`config.mk`:
```
export PLATFORM = ihp-sg13g2
export DESIGN_NAME = mem_dump_unit
export DESIGN_NICKNAME = d
export VERILOG_FILES = /design/src/rtl/mem_dump_unit.sv
export SDC_FILE = /design/constraint.sdc
export NUM_CORES = 1
export LEC_CHECK = 0
export BUFFER_PORTS_ARGS = -buffer_cell sg13g2_buf_2
export CAP_MARGIN = 20
export CORE_MARGIN = 30
export CORE_UTILIZATION = 55
export CTS_BUF_LIST = sg13g2_buf_16
export DETAILED_ROUTE_END_ITERATION = 12
export PLACE_DENSITY_LB_ADDON = 0.08
export SYNTH_ARGS = -nofsm -noshare
export SYNTH_HDL_FRONTEND = slang
export SYNTH_SLANG_ARGS = --single-unit
```
`constraint.sdc`:
```
create_clock -name clk -period 1.8 [get_ports clk]
set_clock_uncertainty 0.2 [all_clocks]
set_input_delay 0 -clock clk [delete_from_list [all_inputs] [get_ports clk]]
set_output_delay 0 -clock clk [all_outputs]
set_load 0.005 [all_outputs]
```
`src/rtl/mem_dump_unit.sv`:
```
// Post-halt memory dumper: reads WORDS words bytewise from BASE_ADDR and
// streams them out as big-endian packed words over a valid/ready port.
// Ports: clk, rst (sync, active-low), hcf (halt flag starts the dump),
//   mem_rd/mem_addr/mem_rdata (byte read port, data one cycle after rd),
//   out_valid/out_ready/out_data/out_offset (word stream), busy, dump_done.
module mem_dump_unit #(
  parameter logic [15:0] BASE_ADDR = 16'h8000,
  parameter int          WORDS     = 32
) (
  input  logic        clk,
  input  logic        rst,
  input  logic        hcf,
  output logic        mem_rd,
  output logic [15:0] mem_addr,
  input  logic [7:0]  mem_rdata,
  output logic        out_valid,
  input  logic        out_ready,
  output logic [31:0] out_data,
  output logic [7:0]  out_offset,
  output logic        busy,
  output logic        dump_done
);

  typedef enum logic [2:0] {
    S_IDLE,
    S_READ,
    S_CAPTURE,
    S_SEND,
    S_DONE
  } state_t;

  localparam logic [7:0] W_LAST = 8'(WORDS - 1);

  state_t      r_state;
  logic [7:0]  r_w;
  logic [1:0]  r_k;
  logic [31:0] r_data;
  logic        r_mem_rd;
  logic [15:0] r_mem_addr;
  logic        r_out_valid;
  logic [7:0]  r_out_offset;
  logic        r_busy;
  logic        r_done;

  logic [7:0]  w_w_inc;
  logic [1:0]  w_k_inc;
  logic [15:0] w_addr_cur;
  logic [15:0] w_addr_nxt;
  logic [15:0] w_addr_rd;

  // Address sums wrap naturally at 16 bits.
  assign w_w_inc    = r_w + 8'd1;
  assign w_k_inc    = r_k + 2'd1;
  assign w_addr_cur = BASE_ADDR + {6'd0, r_w, 2'b00};
  assign w_addr_nxt = BASE_ADDR + {6'd0, w_w_inc, 2'b00};
  assign w_addr_rd  = w_addr_cur + {14'd0, w_k_inc};

  always_ff @(posedge clk) begin
    if (!rst) begin
      r_state      <= S_IDLE;
      r_w          <= 8'd0;
      r_k          <= 2'd0;
      r_data       <= 32'd0;
      r_mem_rd     <= 1'b0;
      r_mem_addr   <= 16'd0;
      r_out_valid  <= 1'b0;
      r_out_offset <= 8'd0;
      r_busy       <= 1'b0;
      r_done       <= 1'b0;
    end else begin
      unique case (r_state)
        S_IDLE: begin
          if (hcf) begin
            r_state    <= S_READ;
            r_w        <= 8'd0;
            r_k        <= 2'd0;
            r_mem_rd   <= 1'b1;
            r_mem_addr <= BASE_ADDR;
            r_busy     <= 1'b1;
          end
        end
        S_READ: begin
          // Byte k-1 returns while byte k is being requested.
          case (r_k)
            2'd1:    r_data[31:24] <= mem_rdata;
            2'd2:    r_data[23:16] <= mem_rdata;
            2'd3:    r_data[15:8]  <= mem_rdata;
            default: ;
          endcase
          if (r_k == 2'd3) begin
            r_state    <= S_CAPTURE;
            r_mem_rd   <= 1'b0;
            r_mem_addr <= 16'd0;
          end else begin
            r_k        <= w_k_inc;
            r_mem_addr <= w_addr_rd;
          end
        end
        S_CAPTURE: begin
          r_data[7:0]  <= mem_rdata;
          r_state      <= S_SEND;
          r_out_valid  <= 1'b1;
          r_out_offset <= {r_w[5:0], 2'b00};
        end
        S_SEND: begin
          if (out_ready) begin
            r_out_valid <= 1'b0;
            if (r_w == W_LAST) begin
              r_state <= S_DONE;
              r_busy  <= 1'b0;
              r_done  <= 1'b1;
            end else begin
              r_state    <= S_READ;
              r_w        <= w_w_inc;
              r_k        <= 2'd0;
              r_mem_rd   <= 1'b1;
              r_mem_addr <= w_addr_nxt;
            end
          end
        end
        S_DONE: begin
          r_state <= S_DONE;
        end
        default: begin
          r_state <= S_IDLE;
        end
      endcase
    end
  end

  assign mem_rd     = r_mem_rd;
  assign mem_addr   = r_mem_addr;
  assign out_valid  = r_out_valid;
  assign out_data   = r_data;
  assign out_offset = r_out_offset;
  assign busy       = r_busy;
  assign dump_done  = r_done;

endmodule

```
After elaboration in Yosys (flattened, before gate mapping)

Index checks and enable logic that the tools add are counted.

Add/subtract/negate cells: 5
Equality and inequality tests: 14
Multiplexer cells: 29
Reductions and logical operators: 15

Operators by type and width:

| operator               | count |
|---|---|
| $mux 16                | 4 |
| $pmux 16 s3            | 1 |
| $add 16x10->16 const A | 2 |
| $mux 8                 | 3 |
| $add 16x2->16          | 1 |
| $pmux 8 s2             | 1 |
| $pmux 3 s5             | 1 |
| $mux 3                 | 4 |
| $ne 2x2->1 const B     | 6 |
| $reduce_and 4->1       | 3 |
| $reduce_and 5->1       | 2 |
| $add 8x1->8 const B    | 1 |
| $eq 8x5->1 const B     | 1 |
| $mux 2                 | 4 |
| $reduce_and 2->1       | 4 |
| $mux 1                 | 7 |
| $eq 3x2->1 const B     | 2 |
| $pmux 2 s3             | 1 |
| $reduce_and 3->1       | 2 |
| $eq 2x2->1 const B     | 2 |
| $pmux 1 s2             | 2 |
| $reduce_bool 2->1      | 2 |
| $eq 3x1->1 const B     | 1 |
| $eq 3x3->1 const B     | 1 |
| other kinds (5)        | 5 |

Register bits after elaboration: 71
Output and inout bits: 60
Word-level logic and storage cells: 76

Longest topological paths before layout

Gate-level depths: netlist of run 1.

Depth after elaboration: 5
Depth in mapped cells: 8

Worst setup path before layout of run 1

Ideal clock, no wire load.

Path type: register to register
Start point: register r_w[0]
End point: register r_mem_addr[5] (netlist: mem_addr[5])
Arrival time: 1.052 ns
Required time: 1.477 ns
Setup slack: 0.425 ns
Stages on the path, launching flop included: 9
Cells stage by stage: dfrbpq_1 -> buf_8 -> nand4_1 -> or4_1 -> and3_1 -> buf_4 -> buf_8 -> o21ai_1 -> a21oi_1

Longest elaborated chain between the ends: 5
Elaborated cells between the ends (all ways): 11
Classes of those cells: 4 x add/sub; 2 x eq/ne; 4 x mux; 1 x reduce/logical

RTL lines:

| item                   | line | source |
|---|---|---|
| from (decl)            | 35   | `logic [7:0] r_w;` |
| from (signal assigned) | 114  | `r_w <= w_w_inc;` |
| $add 8x1->8            | 52   | `assign w_w_inc = r_w + 8'd1;` |
| $add 16x10->16         | 55   | `assign w_addr_nxt = BASE_ADDR + {6'd0, w_w_inc, 2'b00};` |
| $mux 16                | 108  | `if (r_w == W_LAST) begin` |
| $mux 16                | 106  | `if (out_ready) begin` |
| $pmux 16 s3            | 71   | `unique case (r_state)` |
| to (signal assigned)   | 96   | `r_mem_addr <= w_addr_rd;` |
| to (signal assigned)   | 117  | `r_mem_addr <= w_addr_nxt;` |
| to (decl)              | 39   | `logic [15:0] r_mem_addr;` |

Parallel ways exist; a longest one is shown, timed or not. The select of a mux whose other input is x is not followed.
A chain may end at the register's enable or synchronous reset.

Final worst setup path of run 1

Start point: register r_w[1]
End point: register r_mem_addr[4] (netlist: mem_addr[4])

Same word-level chain as after synthesis.

==> impl_metrics.ini, run 1 <==
[layout]
num-nets-final = 530
drive_gt1_share_pct = 15.85
area_growth_pct = 33.55
num_antenna_cells = 0

[power_and_ir_drop]
ir_drop_mv = 5.017
leakage_nw = 215.8
p_per_area_nw_per_um2 = 543.3

[timing]
setup_viol = 0
fmax_mhz = 624.9
final_hold_viol_count = 0
timing.final.ws_setup_ps = 199.8
drv_fanout = 1
worst_pin_slew_ps = 351.8
fin_crit_sh_pct = 88.90
slew_viol_final = 0
period_needed_ps = 1600
slew_headroom_pct = 85.97
tns_ps = 0
rsz0062_at_grt = no

[critical_path]
cp_max_fo = 8
cp.depth = 6
startpoint_type = flip-flop
max_stage_delay_ps = 270
path_buf_inv = 1
r2r_cells = 6
cp_top_family = simple AND/OR/NAND/NOR gates
required_ps = 1680
cp_cell_sequence = nand4_1 > or4_1 > and3_1 > buf_1 > o21ai_1 > a21oi_1
worstPathArrival_ps = 1480
end_kind = flip-flop
critPathKind = reg -> reg
cpMaxStageDelayCell = nand4_1

[synth]
synth_area_um2 = 5939
ys_seq_area_share_pct = 54.45
synth_cells = 356
syn_area_per_cell_um2 = 16.68
synth_seq_cells = 66
yosysWarnings = 1
ys_types = 32

[min_path]
hold_path.class = reg -> reg
whs_path_depth = 2

[clocking]
cts_tree = built
ctsHtreeMaxLevel = 4
cts.sinks = 66
cts_buffers = 17
cts_setup_buffers = 0
clockRootBuffer = buf_16
max-clock-path-buffers = 2
clkTransAtPathRegs_ps = 20
insertion_delay_ps = 210

[outcome]
violations = max-fanout violations
status = finished, violations left

[die]
dieHeight_um = 163.9
core_um2 = 10530
boundaryPins = 72
die_area_um2 = 26870
start_util_pct = 56.38
fp-row-count = 27
taps = 0
die_w_um = 163.9

[global_route]
grt_util_all_layers_pct = 6.483
grt_pass1_vias = 2872
grt_start_max_net_pins = 17
grt_overflow = 0
grt_pass1_wl_um = 19080
antenna_found_initial = 0

[placement]
pre_cts_ws_ps = 203.8
place.gp.congestion = 0.5122
place_hpwl_um = 9675
numPortBuffers = 64

[drt]
dr.pass1.iters = 4
vias = 2826
ant_nets = 0
route.metal3.wl_um = 5914
dr_wl_metal4_um = 175
drt-total-wl_um = 12660
drc_errors = 0
wire_per_inst_um = 23.88
wl_metal2_um = 6569
viasPerCell = 5.332
drt_iter0_markers = 151

[flow_run]
cap_violations = 0
## worst min-delay path: cells and delay by family (launching register included)
kind               cells  cell delay (ps)
AOI/OAI and AO/OA      1               40
DFF                    1              170
and+or+nand+nor        1               40
## per-layer routing
layer	vias to the layer above	part of all wire [%]	track usage [%]
Metal5	-	0	0
Metal4	0	1.4	0
Metal3	42	47	10.80
Metal2	1269	52	15.64
Metal1	1515	-	-
## Yosys cell counts, drive strengths merged
library cell   n  area (um2)
dfrbpq        66        3233
a21oi         55       504.4
nand2         46       333.8
buf           35       362.9
o21ai         26       235.9
nand2b        25       226.8
nor2          21       152.4
and2          14       127.0
inv            9       48.99
mux2           9       163.3
nor3           9       88.91
nand3          8       72.58
a22oi          5       54.24
a221oi         4       58.06
and3           4       50.80
nor2b          4       36.29
nand4          3       32.66
or2            3       27.22
nand3b         2       25.40
nor4           2       32.66
a21o           1       12.70
and4           1       14.52
or4            1       14.52
tiehi          1       7.258
tielo          1       7.258
xnor2          1       14.52
## power by group
part | switching [mW] | internal [mW]
Sequential | 0.0259 | 2.07
Clock | 0.538 | 1.38
Combinational | 0.180 | 0.113
## flip-flops by register name, summed over array words and instances, names as in the netlist
register and count:
busy 1, dump_done 1, out_valid 1, mem_addr 11, r_state 3, mem_rd 1
r_w 8, out_data 32, out_offset 6, r_k 2
## per-stage QoR
| stage | instance area (um2) | utilization [%] | instances | hold slack, ps | power [mW] |
|---|---|---|---|---|---|
| global placement | 6904 | 65.55 | 488 | 7.065 | 2.377 |
| detailed placement | 6904 | 65.55 | 488 | 10.11 | 2.384 |
| global route | 7931 | 75.30 | 530 | 108.5 | 4.441 |
| finish | 7931 | 75.30 | 530 | 89.12 | 4.309 |
| floorplan | 6454 | - | 427 | -94.24 | 2.294 |
| CTS | 7931 | 75.30 | 530 | 98.70 | 4.332 |
## final timing paths
check / start / endpoint / slack, ps
max: r_w[1] / mem_addr[4] / 200
min: mem_addr[7] / mem_addr[7] / 90
max reg2reg: r_w[1] / mem_addr[4] / 200
min reg2reg: mem_addr[7] / mem_addr[7] / 90
## kinds of logic after synthesis
family / synth area share, %
AO/OA/AOI/OAI: 14.57
other: 0.2444
AND/OR/NAND/NOR: 20.81
XOR/XNOR: 0.2444
buffers and inverters: 6.936
multiplexers: 2.750
flip-flops: 54.45
## layout make-up
type	count	area, um2
timing repair buffer	107	992.5
sequential	66	3233
clock buffer	17	771.1
clock inverter	14	76.20
inverter	9	48.99
tie	73	529.8
fill	468	2602
multi-input combinational	244	2279
## cells in the final DEF, fill, tap and decap left out, types with 2 or more instances in the layout
cell type,count
a22oi_1,5
tielo,7
nand2b_1,25
nor2b_1,4
buf_1,32
nand3_1,8
and3_1,4
and2_1,14
dfrbpq_1,66
a21oi_1,54
tiehi,66
buf_16,17
buf_2,64
nor3_1,8
a221oi_1,4
nand3b_1,2
dlygate4sd3_1,11
mux2_1,9
o21ai_1,26
inv_1,23
or2_1,3
nor2_1,21
nand4_1,3
nand2_1,46
## what timing repair did
item	in CTS	in global routing
hold endpoints to repair	49	0
hold buffers	11	0
gates resized for setup	0	0
Note: power is estimated with default switching activity, not from simulation.
==> run 2: changes to the inputs <==
--- a/config.mk
+++ b/config.mk
@@ -5,10 +5,11 @@
 export SDC_FILE = /design/constraint.sdc
 export NUM_CORES = 1
 export LEC_CHECK = 0
+export ABC_AREA = 1
 export BUFFER_PORTS_ARGS = -buffer_cell sg13g2_buf_2
 export CAP_MARGIN = 20
 export CORE_MARGIN = 30
-export CORE_UTILIZATION = 55
+export CORE_UTILIZATION = 54
 export CTS_BUF_LIST = sg13g2_buf_16
 export DETAILED_ROUTE_END_ITERATION = 12
 export PLACE_DENSITY_LB_ADDON = 0.08
==> run 2 against run 1 <==
Net effect:
- the flow still finishes with violations (max-fanout violations)
- sequential cell count unchanged
- critical path depth increased by 1
- synthesized area decreased by 5.7%
- sequential share of layout area increased by 0.83 points
- synthesized cell count decreased by 2.5%
- largest cell class unchanged
- design area decreased by 2.0%
- count of clock-buffer cells in the layout unchanged
- cell count increased by 0.38%
- sequential power increased by 4%
==> impl_metrics.ini, run 2 <==
[global_route]
grt_pass1_vias = 2906
grt_pass1_wl_um = 18600
antenna_found_initial = 0
grt_util_all_layers_pct = 6.381
grt_overflow = 0
grt_start_max_net_pins = 17

[timing]
rsz0062_at_grt = no
final_hold_viol_count = 0
tns_ps = 0
fmax_mhz = 593.5
setup_viol = 0
slew_viol_final = 0
period_needed_ps = 1685
whs_ps = 86.60
worst_pin_slew_ps = 326.1
fin_crit_sh_pct = 93.61
slew_headroom_pct = 86.99
drv_fanout = 1

[drt]
drc_errors = 0
wire_per_inst_um = 22.66
dr.pass1.iters = 4
viasPerCell = 5.325
drt_iter0_markers = 160
wl_metal2_um = 6448
drt-total-wl_um = 12050
vias = 2833
route.metal3.wl_um = 5354
dr_wl_metal4_um = 250
ant_nets = 0

[critical_path]
r2r_slack_ps = 110
cp.depth = 7
r2r_cells = 7
path_buf_inv = 3
startpoint_type = flip-flop
critPathKind = reg -> reg
max_stage_delay_ps = 410
r2r-start = r_state[0]
cp_max_fo = 8
cp_cell_sequence = inv_4 > nor3_2 > nand2_2 > buf_1 > o21ai_1 > dlygate4sd3_1 > a21oi_1
worstSetupStartpoint = r_state[0]
worstPathArrival_ps = 1580
end_kind = flip-flop
required_ps = 1690
cpMaxStageDelayCell = dlygate4sd3_1
cp_top_family = buffers and inverters

[layout]
largest_reg_flops = 32
layout_common_cells = dfrbpq_1, tiehi, buf_2
area_growth_pct = 38.78
num_antenna_cells = 0
drive_gt1_share_pct = 18.23
layout.cells.non_filler = 532
num-nets-final = 532

[synth]
synth_top_cell_area_share_pct = 57.73
synthFlopType = dfrbpq_1
yosys.cell_count.top_type = dfrbpq_1
synth_area_leaders = dfrbpq_1, a21oi_1, o21ai_1
yosysWarnings = 1
ys_types = 27
synth_cells = 347
yosys.area.top_type = dfrbpq_1
synth_area_um2 = 5601
syn_area_per_cell_um2 = 16.14
synth_seq_cells = 66
ys_seq_area_share_pct = 57.73
synthTopCellsByCount = dfrbpq_1, a21oi_1, o21ai_1

[placement]
numPortBuffers = 64
dp.cells = 484
place.gp.congestion = 0.5146
place_hpwl_um = 9026

[power_and_ir_drop]
leakage_nw = 192.5
p_per_area_nw_per_um2 = 574.4
ir_drop_mv = 3.724

[clocking]
ctsHtreeMaxLevel = 4
cts.sinks = 66
cts_tree = built
clkTransAtPathRegs_ps = 20
insertion_delay_ps = 210
max-clock-path-buffers = 2
clockRootBuffer = buf_16
cts_buffers = 17

[min_path]
hp-start = out_data[11]
whs_path_depth = 2
hold_path.class = reg -> reg

[die]
die_area_um2 = 26190
start_util_pct = 56.27
boundaryPins = 72
dieHeight_um = 161.8
core_um2 = 9954
taps = 0
fp-row-count = 26
die_w_um = 161.8

[outcome]
status = finished, violations left
violations = max-fanout violations

[flow_run]
cap_violations = 0
## run 2: per-stage QoR
| step | cell area [um2] | util (%) | worst slack (ps) | power (mW) |
|---|---|---|---|---|
| floorplan | 6116 | - | 499.8 | 2.394 |
| global placement | 6666 | 66.97 | 276.7 | 2.515 |
| detailed placement | 6666 | 66.97 | 237.5 | 2.523 |
| CTS | 7758 | 77.94 | 111.3 | 4.477 |
| global route | 7773 | 78.09 | 64.17 | 4.594 |
| finish | 7773 | 78.09 | 115.0 | 4.465 |
## run 2: layout make-up
class                   count  area (um2)
repair buffers            108        1045
flip-flops and latches     66        3233
tie cells                  73       529.8
clock buffers              17       771.1
fillers                   425        2181
multi-input cells         213        1882
inverters                  41       235.9
clock inverters            14       76.20
## run 2: tightest hold or removal path, stage by stage (launching register included)
cell,delay (ps)
dfrbpq_1,170
inv_1,30
a21oi_1,50
## run 2: layer usage
layer,track usage [%],vias to the layer above,share of wire [%]
Metal1,-,1478,-
Metal2,16.26,1290,53
Metal3,9.977,65,44
Metal4,0,0,2.1
Metal5,0,-,0
## run 2: timing repair
item,CTS,global route
hold buffers,15,0
resized for setup,0,0
hold endpoints to repair,41,0
setup buffers,0,2
setup endpoints to repair,0,3
## run 2: worst paths after layout
check	endpoint
worst max-delay path	out_data[10]
worst min-delay path	out_data[11]
worst max register to register	out_data[10]
worst min register to register	out_data[11]
## run 2: power by group
| group | switching (mW) | internal, mW | total [mW] |
|---|---|---|---|
| clock network | 0.546 | 1.38 | 1.93 |
| registers | 0.0438 | 2.13 | 2.17 |
| logic | 0.215 | 0.150 | 0.366 |
| total | 0.805 | 3.66 | 4.46 |
## run 2: cells by family after synthesis
| kind of cell | share of synthesized area, % |
|---|---|
| buffers and inverters | 8.422 |
| AOI/OAI and AO/OA | 18.01 |
| DFF | 57.73 |
| and+or+nand+nor | 15.58 |
| other | 0.2592 |
==> run 3: changes to the inputs <==
--- a/config.mk
+++ b/config.mk
@@ -13,6 +13,7 @@
 export CTS_BUF_LIST = sg13g2_buf_16
 export DETAILED_ROUTE_END_ITERATION = 12
 export PLACE_DENSITY_LB_ADDON = 0.08
+export REMOVE_ABC_BUFFERS = 1
 export SYNTH_ARGS = -nofsm -noshare
 export SYNTH_HDL_FRONTEND = slang
 export SYNTH_SLANG_ARGS = --single-unit
==> run 3 against run 2 <==
Net effect:
- via count decreased by 2.8%
- largest cell class unchanged
- sequential share of layout area rose by 0.34 points
- design area shrank 0.82%
- critical path depth up 2
- critical path type unchanged
- the flow still finishes with violations (max-fanout violations)
- worst hold slack got worse by 6.5 ps
- largest power group unchanged
- wire length is 2.8% lower
==> impl_metrics.ini, run 3 (synthesis gave the netlist of run 2 again) <==
[flow_run]
cap_violations = 0

[clocking]
cts.sinks = 66
max-clock-path-buffers = 2
cts_setup_buffers = 0
cts_tree = built
clockRootBuffer = buf_16
cts-resized-gates = 0
hold_buffers = 11
insertion_delay_ps = 210
cts_buffers = 17
ctsHtreeMaxLevel = 4
clkTransAtPathRegs_ps = 20

[layout]
largest_reg_flops = 32
area_growth_pct = 37.64
num_antenna_cells = 0
num-nets-final = 528
drive_gt1_share_pct = 18.56
layout_common_cells = dfrbpq_1, tiehi, buf_2
design_area_um2 = 7709
layout.cells.non_filler = 528
final_util_pct = 77.45

[global_route]
grt_start_max_net_pins = 17
grt_util_all_layers_pct = 6.283
grt_pass1_wl_um = 18120
grt_pass1_vias = 2827
grt_overflow = 0
antenna_found_initial = 0

[min_path]
hold_path.class = reg -> reg

[die]
die_area_um2 = 26190
dieHeight_um = 161.8
core_um2 = 9954
die_w_um = 161.8
boundaryPins = 72
start_util_pct = 56.27
taps = 0
fp-row-count = 26

[critical_path]
startpoint_type = flip-flop
cp_max_fo = 8
cp_common_cell = nand2_1
end_kind = flip-flop
cp_cell_sequence = nand2_1 > nor3_2 > nand4_1 > nand2_2 > nand2_2 > buf_1 > nand2_1 > nand2_1 > nor2_1
critPathKind = reg -> reg
cp_top_family = simple AND/OR/NAND/NOR gates
worstPathArrival_ps = 1400
required_ps = 1690
max_stage_delay_ps = 220
cpMaxStageDelayCell = dfrbpq_1
path_buf_inv = 1

[timing]
fin_crit_sh_pct = 84.27
setup_viol = 0
period_needed_ps = 1517
tns_ps = 0
timing.final.ws_setup_ps = 283.1
drv_fanout = 1
worst_pin_slew_ps = 316.5
final_hold_viol_count = 0
rsz0062_at_grt = no
slew_headroom_pct = 87.38
slew_viol_final = 0
fmax_mhz = 659.3

[placement]
numPortBuffers = 64
dp.cells = 486
place.gp.congestion = 0.5211
place_hpwl_um = 9222
dpl-instance-area_um2 = 6682
pre_cts_ws_ps = 292.0

[power_and_ir_drop]
p_sw_share_pct = 17.70
power.switching_uw = 785.3
p_per_area_nw_per_um2 = 575.6
combPwrFrac_pct = 8.0
intPower_mw = 3.652
clock_power_share_pct = 43.2
pwr-share-seq_pct = 48.9
leakage_nw = 198.3
ir_drop_mv = 5.874

[outcome]
status = finished, violations left
violations = max-fanout violations

[drt]
viasPerCell = 5.218
drt-total-wl_um = 11720
wire_per_inst_um = 22.20
dr.pass1.iters = 4
drc_errors = 0
drt_iter0_markers = 188
ant_nets = 0
vias = 2755
## run 3: power by group through the flow
| stage | registers, mW | logic, mW | clock network, mW |
|---|---|---|---|
| after floorplan | 2.18 | 0.187 | 0 |
| after global placement | 2.18 | 0.330 | 0 |
| after detailed placement | 2.18 | 0.338 | 0 |
| after CTS | 2.17 | 0.357 | 1.94 |
| after global routing | 2.18 | 0.402 | 1.99 |
| final | 2.17 | 0.354 | 1.92 |
## run 3: worst paths after layout
| kind | slack (ps) | cells after the start | start | end |
|---|---|---|---|---|
| setup / recovery | 280 | 9 | r_w[0] | mem_addr[2] |
| hold / removal | 80 | 2 | dump_done | dump_done |
| setup reg to reg | 280 | 9 | r_w[0] | mem_addr[2] |
| hold reg to reg | 80 | 2 | dump_done | dump_done |
## run 3: cell type report
class	instances	area (um2)
timing repair buffer	104	981.6
inverter	41	235.9
sequential	66	3233
fill	421	2244
clock buffer	17	771.1
clock inverter	14	76.20
multi-input combinational	213	1882
tie	73	529.8
## run 3: worst reg2reg max path: stages, from the launching register on
cell	delay, ps
dfrbpq_1	220
nand2_1	100
nor3_2	150
nand4_1	200
nand2_2	130
nand2_2	90
buf_1	140
nand2_1	60
nand2_1	50
nor2_1	50
## run 3: layer usage
| metal | up-vias | part of all wire [%] | GRT usage [%] | wire (um) |
|---|---|---|---|---|
| Metal1 | 1465 | - | - | - |
| Metal2 | 1245 | 54 | 16.31 | 6330 |
| Metal3 | 45 | 43 | 9.591 | 5075 |
| Metal4 | 0 | 2.7 | 0 | 313 |
| Metal5 | - | 0 | 0 | 0 |
## run 3: through the flow
stage	hold WS (ps)	total power, mW
floorplan	-114.4	2.364
global placement	7.099	2.510
detailed placement	7.082	2.520
CTS	84.13	4.463
global route	104.9	4.568
finish	80.06	4.438
